## src/rtl/lsu_mem_master.sv

```systemverilog
// Load/store unit front end for a single-port word memory with a combinational read.
// Sub-word stores are done as read-modify-write; bad requests answer with resp_err and never touch memory.
module lsu_mem_master #(
  parameter int MEM_WORDS = 256
) (
  input  logic        clk,
  input  logic        rst,
  input  logic        req_valid,
  output logic        req_ready,
  input  logic        req_we,
  input  logic [1:0]  req_size,
  input  logic        req_unsigned,
  input  logic [31:0] req_addr,
  input  logic [31:0] req_wdata,
  output logic        resp_valid,
  input  logic        resp_ready,
  output logic [31:0] resp_rdata,
  output logic        resp_err,
  output logic [31:0] A,
  output logic [31:0] WD,
  output logic        writeEn,
  input  logic [31:0] RD
);

  typedef enum logic [1:0] {IDLE, READ, WRITE, RESP} state_t;

  localparam logic [32:0] MEM_BYTES = 33'(MEM_WORDS) << 2;

  state_t      state_q, state_d;
  logic        we_q, we_d;
  logic [1:0]  size_q, size_d;
  logic        uns_q, uns_d;
  logic [31:0] addr_q, addr_d;
  logic [31:0] wdata_q, wdata_d;
  logic [31:0] word_q, word_d;
  logic [31:0] rdata_q, rdata_d;
  logic        err_q, err_d;

  logic        req_err;
  logic [4:0]  lane_sh;
  logic [31:0] rd_sh;
  logic [31:0] ld_ext;
  logic [31:0] lane_mask;
  logic [31:0] wd_merge;

  always_comb begin
    req_err = 1'b0;
    case (req_size)
      2'b01:   req_err = req_addr[0];
      2'b10:   req_err = (req_addr[1:0] != 2'b00);
      2'b11:   req_err = 1'b1;
      default: req_err = 1'b0;
    endcase
    if ({1'b0, req_addr} >= MEM_BYTES) req_err = 1'b1;
  end

  // Little-endian lane select: shifting by the byte offset brings the addressed lane to bit 0.
  always_comb begin
    lane_sh = {addr_q[1:0], 3'b000};
    rd_sh   = RD >> lane_sh;
    case (size_q)
      2'b00:   ld_ext = uns_q ? {24'd0, rd_sh[7:0]}  : {{24{rd_sh[7]}}, rd_sh[7:0]};
      2'b01:   ld_ext = uns_q ? {16'd0, rd_sh[15:0]} : {{16{rd_sh[15]}}, rd_sh[15:0]};
      default: ld_ext = RD;
    endcase
    case (size_q)
      2'b00:   lane_mask = 32'h0000_00FF << lane_sh;
      2'b01:   lane_mask = 32'h0000_FFFF << lane_sh;
      default: lane_mask = 32'hFFFF_FFFF;
    endcase
    wd_merge = (word_q & ~lane_mask) | ((wdata_q << lane_sh) & lane_mask);
  end

  always_comb begin
    state_d = state_q;
    we_d    = we_q;
    size_d  = size_q;
    uns_d   = uns_q;
    addr_d  = addr_q;
    wdata_d = wdata_q;
    word_d  = word_q;
    rdata_d = rdata_q;
    err_d   = err_q;
    case (state_q)
      IDLE: begin
        if (req_valid) begin
          we_d    = req_we;
          size_d  = req_size;
          uns_d   = req_unsigned;
          addr_d  = req_addr;
          wdata_d = req_wdata;
          rdata_d = 32'd0;
          err_d   = req_err;
          if (req_err)                          state_d = RESP;
          else if (!req_we || req_size != 2'b10) state_d = READ;
          else                                  state_d = WRITE;
        end
      end
      READ: begin
        word_d = RD;
        if (we_q) begin
          state_d = WRITE;
        end else begin
          rdata_d = ld_ext;
          state_d = RESP;
        end
      end
      WRITE:   state_d = RESP;
      RESP:    if (resp_ready) state_d = IDLE;
      default: state_d = IDLE;
    endcase
  end

  always_ff @(posedge clk or negedge rst) begin
    if (!rst) begin
      state_q <= IDLE;
      we_q    <= 1'b0;
      size_q  <= 2'b00;
      uns_q   <= 1'b0;
      addr_q  <= 32'd0;
      wdata_q <= 32'd0;
      word_q  <= 32'd0;
      rdata_q <= 32'd0;
      err_q   <= 1'b0;
    end else begin
      state_q <= state_d;
      we_q    <= we_d;
      size_q  <= size_d;
      uns_q   <= uns_d;
      addr_q  <= addr_d;
      wdata_q <= wdata_d;
      word_q  <= word_d;
      rdata_q <= rdata_d;
      err_q   <= err_d;
    end
  end

  // All strobes decode straight from state, so an async reset drops writeEn without a clock edge.
  assign req_ready  = (state_q == IDLE);
  assign resp_valid = (state_q == RESP);
  assign writeEn    = (state_q == WRITE);
  assign resp_rdata = rdata_q;
  assign resp_err   = err_q;
  assign A          = {2'b00, addr_q[31:2]};
  assign WD         = writeEn ? ((size_q == 2'b10) ? wdata_q : wd_merge) : 32'd0;

endmodule

```

## config.mk

```make
export PLATFORM = asap7
export DESIGN_NAME = lsu_mem_master
export DESIGN_NICKNAME = d
export VERILOG_FILES = /design/src/rtl/lsu_mem_master.sv
export SDC_FILE = /design/constraint.sdc
export NUM_CORES = 1
export LEC_CHECK = 0
export ABC_AREA = 1
export BUFFER_PORTS_ARGS = -buffer_cell BUFx2_ASAP7_75t_R
export CAP_MARGIN = 0
export CORE_UTILIZATION = 56
export CORNER = TC
export DETAILED_ROUTE_END_ITERATION = 10
export GPL_ROUTABILITY_DRIVEN = 0
export PLACE_DENSITY = 0.83
export SLEW_MARGIN = 20
export SYNTH_ARGS = -nofsm -noshare
export SYNTH_HDL_FRONTEND = slang
export SYNTH_SLANG_ARGS = --single-unit
```

## constraint.sdc

```tcl
# times in ps, capacitances in fF
create_clock -name clk -period 360 [get_ports clk]
set_input_delay 18 -clock clk [delete_from_list [all_inputs] [get_ports clk]]
set_output_delay 18 -clock clk [all_outputs]
set_load 2 [all_outputs]
```

Word-level counts from Yosys, hierarchy flattened
Index checks and enable logic that the tools add are counted.
{ "word_totals": {"output_inout_bits": 100, "ff_bits": 135} }
{ "op_classes": {"mux": 17, "bitwise_logic": 4, "order_cmp": 1, "reduce_logical": 9, "eq_ne": 12, "shift": 4} }
{ "ops": {"columns": ["op", "count"], "rows": [
  ["32-bit 2-to-1 mux", 6],
  ["32-bit one-hot mux with 2 select lines", 3],
  ["32-bit AND", 2],
  ["32-bit by 11-bit >= comparator with 1-bit output (second input constant)", 1],
  ["32-bit NOT", 1],
  ["32-bit bitwise OR", 1],
  ["16-bit by 5-bit << shifter with 32-bit output (first input constant)", 1],
  ["32-bit by 5-bit << shifter with 32-bit output", 1],
  ["8-bit by 5-bit << shifter with 32-bit output (first input constant)", 1],
  ["32-bit by 5-bit right shift with 16-bit output", 1],
  ["2-bit equality test (second input constant)", 5],
  ["2-bit 2-to-1 mux", 4],
  ["2-bit one-hot mux with 4 select lines", 1],
  ["2-bit by 1-bit equality test with 1-bit output (second input constant)", 3],
  ["2-bit != test (second input constant)", 3],
  ["2-bit logical NOT", 2],
  ["2-bit AND reduction", 2],
  ["2-bit nonzero test", 2],
  ["1-bit one-hot mux with 3 select lines", 1],
  ["3-bit AND reduction", 1],
  ["1-bit 2-to-1 mux", 2],
  ["2-bit by 1-bit != test with 1-bit output (second input constant)", 1],
  ["1-bit logical NOT", 1],
  ["1-bit logical OR", 1]
]} }

Logic depth before layout (Yosys ltp)
Gate-level depths: netlist (run 1).
{ "depth": {"word_depth": 7, "ltp_mapped": 9, "ltp_nobuf": 8} }

Least setup slack after synthesis (run 1)
Ideal clock, no wire load.
{ "synth_path": {"kind": "register -> register", "from": "register size_q[0]", "to": "register rdata_q[19] (netlist: resp_rdata[19])", "stages_incl_launch_ff": 9, "required_time_ps": 333.1, "slack_ps": 79.7, "t_arrival_ps": 253.3, "n_path_buf": 1, "path_cell_list": "DFFASRHQNx1 -> INVx1 -> NAND2x2 -> INVx1 -> OAI21x1 -> OAI21x1 -> BUFx6f -> OAI21x1 -> OAI21x1"} }
{ "synth_via": {"elab_chain_cells": 4} }
{ "synth_rtl": {"columns": ["item", "line_no", "rtl"], "rows": [
  ["start, declared", "31", "logic [1:0] size_q, size_d;"],
  ["start signal, assigned", "128", "size_q <= size_d;"],
  ["2-bit by 1-bit equality test with 1-bit output or 2-bit logical NOT (tied branches)", "61", "case (size_q)"],
  ["32-bit one-hot mux with 2 select lines (*)", "61", null],
  ["32-bit 2-to-1 mux (*)", "101", "if (we_q) begin"],
  ["32-bit one-hot mux with 2 select lines (*)", "84", "case (state_q)"],
  ["end signal, assigned", "133", "rdata_q <= rdata_d;"],
  ["end, declared", "36", "logic [31:0] rdata_q, rdata_d;"]
]} }
Every way passes the cells marked *; elsewhere a longest branch is shown, timed or not. The select of a mux whose other input is x is not followed.
A chain may end at the register's enable or synchronous reset.

Worst setup path after layout (run 1)
{ "layout_path": {"from": "register addr_q[0]", "to": "output port WD[24]"} }
{ "layout_via": {"elab_chain_cells": 7} }
{ "layout_rtl": {"columns": ["item", "line_no", "rtl"], "rows": [
  ["start, declared", "33", "logic [31:0] addr_q, addr_d;"],
  ["start signal, assigned", "130", "addr_q <= addr_d;"],
  ["16-bit by 5-bit << shifter with 32-bit output or 8-bit by 5-bit << shifter with 32-bit output (tied branches)", "68, 67", null],
  ["32-bit one-hot mux with 2 select lines", "66", "case (size_q)"],
  ["32-bit NOT", "71", "wd_merge = (word_q & ~lane_mask) | ((wdata_q << lane_sh) & lane_mask);"],
  ["32-bit AND", "71", null],
  ["32-bit bitwise OR (*)", "71", null],
  ["32-bit 2-to-1 mux (*) (2 in series)", "145", "assign WD = writeEn ? ((size_q == 2'b10) ? wdata_q : wd_merge) : 32'd0;"],
  ["end, declared", "20", "output logic [31:0] WD,"]
]} }
Every way passes the cells marked *; elsewhere a longest branch is shown, timed or not.

==> key figures, run 1 <==
Status
  • Status: finished clean

CTS
  • CTS max path bufs: 2
  • Root Buffer: BUFx4
  • CTS tree: built
  • H-tree depth: 4
  • Clock buffer count from CTS: 17
  • Clock-pin slew on the worst setup and hold paths: 17 ps
  • CTS Sinks: 135
  • Worst skew pair latency: 86 ps

Yosys
  • Post-Syn Area: 120 um2
  • Largest cells by area after synthesis: DFFASRHQNx1, NOR2x1, AO21x1, OAI21x1, OA21x2
  • Cell count after synthesis: 929
  • Ys flop type: DFFASRHQNx1
  • Area leader, netlist: DFFASRHQNx1
  • Mapped Avg Cell Area: around 0.13 um2
  • Post-synth top area share: between 40 and 50%
  • Most frequent cell after synthesis: NOR2x1
  • Async SR Flop Fraction: 100%
  • Synth Register Bits: 135
  • Sequential area share after synthesis: a little over two fifths
  • Synth warn: 1
  • Top post-synthesis cells by count: NOR2x1, AO21x1, DFFASRHQNx1
  • Unique masters post-synth: 24

STA
  • Pins over their slew limit: 0
  • Worst Tran Pin Value: 195 ps
  • Fmax achieved: around 2800 MHz
  • RSZ-0062 raised after global routing: yes
  • Final setup TNS: 0 ps
  • Final hold vios: 0
  • Final setup vio count: 0
  • Headroom to the max-slew limit: 39.1%
  • Clock skew: 5.83 ps
  • Crit path time final: 353 ps
  • Part of the cycle the worst path needs: between 90 and 100%

Route
  • # DRC: 0
  • Vias per std cell: 6.66
  • Wire per inst: between 2 and 2.5 um
  • Wirelength, routed: 3.59 mm
  • DR vias: 11217
  • Iteration-0 DRC Markers: 251
  • First-pass DRT Iterations: 4
  • Antenna-violating nets left: 0

Critical path
  • CP max stage cell: DFFASRHQNx1
  • Worst Setup SP: addr_q[0]
  • Worst R2R Setup Slack: 16 ps
  • CP top delay family: buffers and inverters
  • Reg2Reg Depth: 6
  • Worst r2r src: state_q[0]
  • Crit-path cells: BUFx6f -> BUFx12f -> NAND2x1 -> OAI21x1 -> AO21x1 -> AOI21x1 -> AOI21x1 -> BUFx2
  • R2r endpoint: wdata_q[12]
  • Startpoint types: register
  • Crit Path Max Fanout: 18
  • CP arrival: 335 ps
  • Data required time of the worst path: around 340 ps
  • WS Path Type: register to output pin
  • Most common cell on crit path: AOI21x1
  • Type of destination of the critical path: output pin
  • Worst path bufs/invs: 3
  • CP max stage delay: slightly below 70 ps

Die
  • Die X: around 17 um
  • Die Y: 16.6 um
  • DIE AREA: 277 um2
  • Core Area: 209 um2
  • Starting Density: 57.6%
  • I/O pin total: 204
  • Row count: 53

Min path
  • Worst Hold Depth: 6
  • Min-delay worst type: input pin to register
  • Hold Crit Start: RD[18]
  • Hold Path Sink: resp_rdata[18]

Job
  • MaxCap Viol Count: 0

Power and ir drop
  • Lkg Pwr: around 130 nW
  • Peak VDD IR: roughly 7500 uV
  • Pwr/cell area: between 20000 and 25000 mW/mm2

Place
  • HPWL after DPL: 2.14 mm
  • I/O Buffers: 201

Global route
  • Vias in the first global route: 10270
  • First-pass GRT wire length: 5.18 mm
  • Remaining global-route overflow: 0
  • GRT Util Overall: 14.5%
  • Largest net degree at the start of global routing: 97

Cells and area
  • Area Overhead vs Synth: 43.4%
  • Fraction of final layout cells sized beyond drive strength 1: 44.3%
  • Final Util: just over 80%
  • Nets: between 1500 and 2000
  • FILL cells: 767
  • N_diodes: 0
==> metal layers <==
metal / routed length [um] / GRT usage [%] / up-vias
M1: - / - / 4097
M2: 1040 / 30.5 / 5896
M3: 1940 / 31.5 / 1076
M4: 474 / 4.41 / 148
M5: 133 / 4.22 / 0
M6: 0 / 0 / 0
M7: 0 / 0 / -
==> kinds of logic after synthesis <==
group | share of synthesized area [%]
other cells | 0.0728
compound gates | 29.4
flops | 42.6
buf+inv | 10.5
simple gates | 17.5
==> layout make-up <==
cell class / instances / area [um2] / share of cell area (%)
Inverter: 124 / 5.67 / 3.29
Multi-Input combinational cell: 579 / 56.6 / 32.9
Timing Repair inverter: 2 / 0.117 / 0.0677
Tie cell: 137 / 5.99 / 3.48
Sequential cell: 135 / 51.2 / 29.7
Timing Repair Buffer: 569 / 43.9 / 25.5
Clock buffer: 18 / 3.57 / 2.07
Tap cell: 106 / 3.09 / 1.79
Clock inverter: 14 / 2.17 / 1.26
==> what timing repair did <==
action | in CTS | in global routing
setup buffers | 10 | 10
gates cloned | 2 | 0
gates resized for setup | 19 | 22
setup endpoints to repair | 32 | 31
endpoints found under the hold margin | 173 | 40
pin swaps | 3 | 4
hold buffers | 271 | 57
==> registers in the layout (all words and copies together) (netlist names), 2 cells and up <==
register	count
addr_q	32
resp_rdata	32
wdata_q	32
word_q	32
size_q	2
state_q	2
==> layout by cell type (no fill, tap or decap), types with 7 or more instances in the layout <==
master	n
BUFx3	23
AND3x1	10
OAI22x1	21
INVx1	115
NAND2x1	24
AOI21x1	31
BUFx10	18
TIEHIx1	135
INVx2	7
BUFx2	525
NOR2x1	169
AO21x1	150
DFFASRHQNx1	135
AND2x2	13
BUFx6f	16
OAI21x1	81
OA21x2	59
==> worst max-delay path by stage <==
stage | to | slack, ps | cells past startpoint
2_1_floorplan | resp_rdata[19] | 80 | 8
3_3_place_gp | WD[16] | 18 | 8
3_5_place_dp | WD[16] | 13 | 8
4_1_cts | WD[14] | 1 | 7
5_1_grt | WD[14] | -6 | 8
6_report | WD[24] | 7 | 8
==> stage by stage <==
stage	cells	cell area, um2	setup slack [ps]	hold WS (ps)	total power [W]
6_report	1684	172	6.95	0.0944	0.00360
3_5_place_dp	1303	139	13.4	40.9	0.00271
3_3_place_gp	1303	139	17.6	40.7	0.00269
5_1_grt	1684	172	-6.23	-1.08	0.00370
2_1_floorplan	1064	126	79.7	-3.16	0.00242
4_1_cts	1617	166	1.48	-41.8	0.00343
==> worst register-to-register path: stages (launching register included) <==
cell and delay, ps:
DFFASRHQNx1 61, BUFx3 28, AND3x1 57, BUFx24 48
NOR2x1 92, AO21x1 28, BUFx2 20
==> where the power goes <==
group / switching (W) / total [W] / internal, W
clock: 0.000223 / 0.000456 / 0.000232
combinational: 0.00111 / 0.00217 / 0.00106
sequential: 0.000230 / 0.000974 / 0.000744
Power figures use the tool's default switching activity.
==> run 2, diff against run 1 <==
Settings changed: CORE_UTILIZATION 56 to 57, CTS_BUF_LIST from default to BUFx4_ASAP7_75t_R BUFx8_ASAP7_75t_R, PLACE_DENSITY 0.83 to 0.84.
==> run 2 against run 1 <==
The run now ends with negative hold slack, negative setup slack unresolved. Sequential share of layout area down 0.37 points. Hold slack lost 1.5 ps. Largest power group unchanged. Maximum frequency fell by 2.6%. Routed wire length is 6.9% higher.
==> key figures, run 2 (synthesis gave the netlist of run 1 again) <==
Die
  • DIE AREA: 273 um2 (-1.5%)
  • Starting Density: 58.0% (+0.43 points)
  • Row count: 53 (unchanged)
  • Die X: 16.5 um (-0.77%)
  • Core Area: 207 um2 (-0.74%)
  • Die Y: 16.5 um (-0.77%)
  • I/O pin total: 204 (unchanged)

Status
  • Violated checks: negative hold slack, negative setup slack
  • Status: finished with violations

Route
  • First-pass DRT Iterations: 4 (unchanged)
  • Wirelength, routed: 3.84 mm (+6.9%)
  • M4 routed WL: 579 um (+22%)
  • Iteration-0 DRC Markers: 333 (+33%)
  • # DRC: 0 (unchanged)
  • WL M2: 1.08 mm (+3.8%)
  • Routed M3 length: 2.03 mm (+4.3%)
  • Vias per std cell: 6.93 (+4.1%)
  • DR vias: 11727 (+4.5%)
  • Wire per inst: 2.27 um (+6.3%)
  • Antenna-violating nets left: 0 (unchanged)

Cells and area
  • Area Overhead vs Synth: 45.2%
  • Nets: 1677 (+0.48%)
  • FILL cells: 722 (-5.9%)
  • Final Util: 84.2% (+1.7 points)
  • Most common cell after layout, fill and taps aside: BUFx2
  • Most frequent cells in the layout: BUFx2, NOR2x1, AO21x1
  • N_diodes: 0 (unchanged)
  • Fraction of final layout cells sized beyond drive strength 1: 45.1% (+0.85 points)

STA
  • RSZ-0062 raised after global routing: yes
  • Part of the cycle the worst path needs: 101% (+2.6 points)
  • Final hold vios: 6 (+6)
  • Headroom to the max-slew limit: 46.1% (+7.0 points)
  • PnR worst setup slack: -2.51 ps (-9.46 ps)
  • Clock skew: 4.02 ps (-1.81 ps)
  • Crit path time final: 363 ps (+9.46 ps)
  • Worst Tran Pin Value: 172 ps (-22.5 ps)
  • Pins over their slew limit: 0 (unchanged)
  • Fmax achieved: 2760 MHz (-2.6%)
  • WHS: -1.45 ps (-1.55 ps)
  • Final setup vio count: 7 (+7)

Power and ir drop
  • Sequential share of power: 26.7% (-0.4 points)
  • Combinational share of power: 62.2% (+1.9 points)
  • Pwr/cell area: 21000 mW/mm2 (+0.57%)
  • Lkg Pwr: 127 nW (+1.6%)
  • Switch share: 44.4% (+0.84 points)
  • Clock network power share: 11.0% (-1.7 points)
  • Power, Total: 0.00367 W (+1.8%)
  • Cell Int Power: 0.00204 W (+0.32%)
  • Net Sw Power: 0.00163 W (+3.8%)
  • Peak VDD IR: 9270 uV (+23%)

Min path
  • Min-delay worst type: input pin to register

Critical path
  • CP arrival: 345 ps (+9 ps)
  • WS Path Type: register to output pin
  • Type of destination of the critical path: output pin
  • Data required time of the worst path: 342 ps (about the same)
  • Startpoint types: register
  • Crit Path Max Fanout: 8 (-10)

Global route
  • Largest net degree at the start of global routing: 139 (+43%)
  • Remaining global-route overflow: 0 (unchanged)
  • Vias in the first global route: 10302 (+0.31%)
  • GRT Util Overall: 15.1% (+0.64 points)
  • First-pass GRT wire length: 5.19 mm (+0.15%)

CTS
  • CTS max path bufs: 2 (unchanged)
  • CTS Sinks: 135 (unchanged)
  • CTS tree: built
  • H-tree depth: 4 (unchanged)
  • Clock buffer count from CTS: 17 (unchanged)
  • Worst skew pair latency: 79 ps (-7 ps)
  • Clock-pin slew on the worst setup and hold paths: 19 ps (about the same)
  • Root Buffer: BUFx4

Job
  • MaxCap Viol Count: 0 (unchanged)

Place
  • Place WS: 17.8 ps (+4.42 ps)
  • HPWL after DPL: 2.12 mm (-0.91%)
  • I/O Buffers: 201 (unchanged)
==> run 2: cell count changes in the layout (fill, tap and decap cells not counted), moves of 10 or more <==
cell    delta
BUFx3     +27
BUFx2     -21
BUFx10    -16
NOR2x2    +10
NOR2x1    -10
BUFx8     +17
==> run 2: layout make-up <==
cell class	count	area (um2)	area share, %
Clock buffer	17	2.90	1.66
Tap cell	106	3.09	1.77
Timing Repair inverter	2	0.131	0.0752
Inverter	124	5.70	3.27
Clock inverter	15	3.08	1.76
Tie cell	137	5.99	3.44
Timing Repair Buffer	577	45.1	25.8
Multi-Input combinational cell	579	57.3	32.8
Sequential cell	135	51.2	29.3
==> run 2: final timing paths <==
| kind | startpoint | end | slack, ps | cells past startpoint |
|---|---|---|---|---|
| max in group asynchronous | rst | resp_rdata[3] | 317 | 4 |
| min reg2reg | resp_rdata[15] | resp_rdata[15] | 56 | 1 |
| max reg2reg | addr_q[1] | resp_rdata[20] | 13 | 10 |
| max | addr_q[0] | WD[7] | -3 | 9 |
| min in group asynchronous | rst | addr_q[0] | -1 | 4 |
| min | RD[3] | resp_rdata[3] | -1 | 5 |
==> run 2: power by group through the flow <==
stage | combinational [W] | sequential [W] | clock, W
final | 0.00228 | 0.000980 | 0.000404
after global routing | 0.00235 | 0.000987 | 0.000416
after CTS | 0.00202 | 0.000958 | 0.000396
after detailed placement | 0.00173 | 0.000976 | 0
after global placement | 0.00171 | 0.000977 | 0
after floorplan | 0.00150 | 0.000922 | 0
==> run 2: per-stage QoR <==
step	hold WS (ps)	area (um2)	instances	setup TNS, ps
6_report	-1.45	174	1692	-10.6
3_3_place_gp	42.5	139	1301	0
4_1_cts	-36.5	166	1619	-1.37
3_5_place_dp	42.8	139	1301	0
2_1_floorplan	-3.16	126	1064	0
5_1_grt	-2.89	174	1692	-149
==> run 2: critical path, stage by stage, from the launching register on <==
cell and delay [ps]:
DFFASRHQNx1 71, BUFx6f 31, NAND2x2 21, INVx2 13, NOR2x2 20, BUFx12f 26
NOR2x2 11, AO21x1 25, AND2x2 20, BUFx3 19
==> run 2: per-layer routing <==
metal / track usage (%) / share of wire (%) / up-vias
M7: 0 / 0 / -
M6: 0 / 0 / 0
M5: 3.68 / 4.0 / 0
M4: 4.97 / 15 / 165
M3: 32.9 / 53 / 1304
M2: 32.1 / 28 / 6145
M1: - / - / 4113
==> run 2: what timing repair did <==
item,in CTS,in global routing
gates resized for setup,16,48
pin swaps,4,8
cloned,0,2
setup buffers,15,25
hold buffers,271,46
endpoints found under the hold margin,196,93
endpoints found under the setup margin,32,31
==> run 3, diff against run 2 <==
Settings changed: BUFFER_PORTS_ARGS -buffer_cell BUFx2_ASAP7_75t_R to default, CORE_UTILIZATION 57 to 65, CTS_CLUSTER_DIAMETER from default to 20, DONT_BUFFER_PORTS from default to 1.
==> run 3 against run 2 <==
The run ends with negative hold slack, max-slew violations, negative setup slack unresolved. Global-route usage down 0.34 points. Cell count down 7.4%. Via count down 2.0%. First-iteration DRC count up 17%. Clock-buffer cell count unchanged. Combinational power down 11%. Non-clock buffer count down 118. Total power down 7.0%. Cell area down 6.6%. Register-to-register slack better by 6 ps. Sequential power down 0.4%. Highest routed layer unchanged.
==> key figures, run 3 (synthesis gave the netlist of run 1 again) <==
Status
  • Status: finished with violations
  • Violated checks: negative hold slack, max-slew violations, negative setup slack

Cells and area
  • Cell area after layout: 163 um2 (-6.6%)
  • N_diodes: 0 (unchanged)
  • Most common cell after layout, fill and taps aside: BUFx2
  • Fraction of final layout cells sized beyond drive strength 1: 39.9% (-5.2 points)
  • Area Overhead vs Synth: 35.7%
  • Nets: 1558 (-7.1%)
  • Most frequent cells in the layout: BUFx2, NOR2x1, AO21x1
  • FILL cells: 547 (-24%)

Die
  • Row count: 50 (-5.7%)
  • Core Area: 183 um2 (-12%)
  • I/O pin total: 204 (unchanged)
  • Die X: 15.6 um (-5.6%)
  • Die Y: 15.6 um (-5.6%)
  • DIE AREA: 243 um2 (-11%)
  • Starting Density: 65.7% (+7.6 points)

Power and ir drop
  • Cell Int Power: 0.00184 W (-9.6%)
  • Clock network power share: 11.9% (+0.9 points)
  • Pwr/cell area: 20900 mW/mm2 (-0.44%)
  • Lkg Pwr: 113 nW (-12%)
  • Switch share: 46.0% (+1.6 points)
  • Net Sw Power: 0.00157 W (-3.6%)
  • Combinational share of power: 59.5% (-2.7 points)
  • Peak VDD IR: 8330 uV (-10%)
  • Sequential share of power: 28.6% (+1.9 points)

Route
  • DR vias: 11494 (-2.0%)
  • # DRC: 0 (unchanged)
  • Wirelength, routed: 3.93 mm (+2.6%)
  • Wire per inst: 2.51 um (+11%)
  • Antenna-violating nets left: 0 (unchanged)
  • First-pass DRT Iterations: 4 (unchanged)
  • Iteration-0 DRC Markers: 389 (+17%)
  • Vias per std cell: 7.34 (+5.8%)

STA
  • WHS: -19.5 ps (-18.1 ps)
  • RSZ-0062 raised after global routing: yes
  • PnR worst setup slack: -0.665 ps (+1.84 ps)
  • Final hold vios: 8 (+2)
  • Part of the cycle the worst path needs: 100% (-0.51 points)
  • Pins over their slew limit: 112 (+112)
  • Crit path time final: 361 ps (-1.84 ps)
  • Headroom to the max-slew limit: -23.1% (-69 points)
  • Final setup vio count: 3 (-4)
  • Fmax achieved: 2770 MHz (+0.51%)
  • Clock skew: 6.31 ps (+2.29 ps)
  • Worst Tran Pin Value: 394 ps (+222 ps)

Global route
  • Remaining global-route overflow: 0 (unchanged)
  • Vias in the first global route: 9012 (-13%)
  • GRT Util Overall: 14.8% (-0.34 points)
  • Largest net degree at the start of global routing: 136 (-2.2%)
  • First-pass GRT wire length: 4.62 mm (-11%)

Critical path
  • Worst R2R Setup Slack: 20 ps (+6 ps)
  • CP arrival: 343 ps (-2 ps)
  • Data required time of the worst path: 342 ps (about the same)
  • Crit Path Max Fanout: 22 (+14)
  • Type of destination of the critical path: output pin
  • Startpoint types: register
  • WS Path Type: register to output pin

CTS
  • Clock-pin slew on the worst setup and hold paths: 22 ps (+3 ps)
  • Worst skew pair latency: 82 ps (+3 ps)
  • Root Buffer: BUFx4
  • H-tree depth: 4 (unchanged)
  • CTS Sinks: 135 (unchanged)
  • Clock buffer count from CTS: 17 (unchanged)
  • CTS tree: built
  • CTS max path bufs: 2 (unchanged)

Place
  • I/O Buffers: 0 (-100%)
  • Placed Instance Area: 124 um2 (-11%)
  • Place WS: 31.1 ps (+13.3 ps)
  • HPWL after DPL: 1.99 mm (-6.1%)

Job
  • MaxCap Viol Count: 0 (unchanged)

Min path
  • Min-delay worst type: input pin to asynchronous set/reset pin
run 3: changes by cell type in the layout (fill, tap and decap cells not counted), moves of 4 or more:
cell    previous run  this run
BUFx2            504       423
BUFx3             50        18
NOR2x1           159       169
NOR2x2            13         3
BUFx6f            15         9
INVx6              0         4
run 3: final cells by class:
type	count	area, um2	area share, %
Timing Repair inverter	1	0.0583	0.0358
Sequential cell	135	51.2	31.4
Clock buffer	17	2.90	1.78
Timing Repair Buffer	459	35.1	21.5
Tie cell	137	5.99	3.68
Clock inverter	15	2.70	1.65
Tap cell	100	2.92	1.79
Multi-Input combinational cell	579	56.5	34.7
Inverter	124	5.60	3.43
run 3: path summary, 6_finish.rpt:
check	from	end	cells after the start
worst max-delay path	size_q[0]	WD[9]	6
worst min-delay path	rst	wdata_q[3]	4
worst max register to register	addr_q[1]	resp_rdata[31]	8
worst min register to register	resp_rdata[25]	resp_rdata[25]	1
max in group asynchronous	rst	resp_rdata[10]	4
min in group clk	req_addr[16]	resp_err	7
run 3: metrics by stage:
stage | TNS [ps] | util (%) | instances | total power, W | hold WS [ps]
3_5_place_dp | 0 | 67.6 | 1091 | 0.00250 | 0.608
5_1_grt | -137 | 89.1 | 1567 | 0.00348 | 0.972
6_report | -1.65 | 89.1 | 1567 | 0.00341 | -19.5
4_1_cts | 0 | 80.7 | 1362 | 0.00320 | -58.4
3_3_place_gp | 0 | 67.6 | 1091 | 0.00249 | 0.569
2_1_floorplan | 0 | - | 1064 | 0.00242 | -3.16
run 3: worst max-delay path, cell delays in order, from the launching register on:
cell	delay, ps
DFFASRHQNx1	73
INVx2	25
NOR2x2	22
INVx1	34
BUFx6f	41
OA21x2	31
OA21x2	26
run 3: power groups by stage:
stage,clock [W],sequential (W),combinational [W]
final,0.000407,0.000976,0.00203
after global routing,0.000415,0.000982,0.00208
after CTS,0.000395,0.000958,0.00185
after detailed placement,0,0.000966,0.00154
after global placement,0,0.000967,0.00152
after floorplan,0,0.000922,0.00150
run 3: timing repair:
| item | 4_1_cts | 5_1_grt |
|---|---|---|
| setup buffers | 9 | 7 |
| cloned | 2 | 1 |
| hold endpoints to repair | 270 | 137 |
| pin swaps | 3 | 1 |
| hold buffers | 228 | 197 |
| endpoints found under the setup margin | 32 | 31 |
run 3: metal layers:
metal  track usage (%)  up-vias  wire [um]
M7                   0        -          0
M2                32.1     5928       1020
M4                5.81      235        605
M1                   -     3875          -
M5                4.55        0        260
M3                30.2     1456       2050
M6                   0        0          0
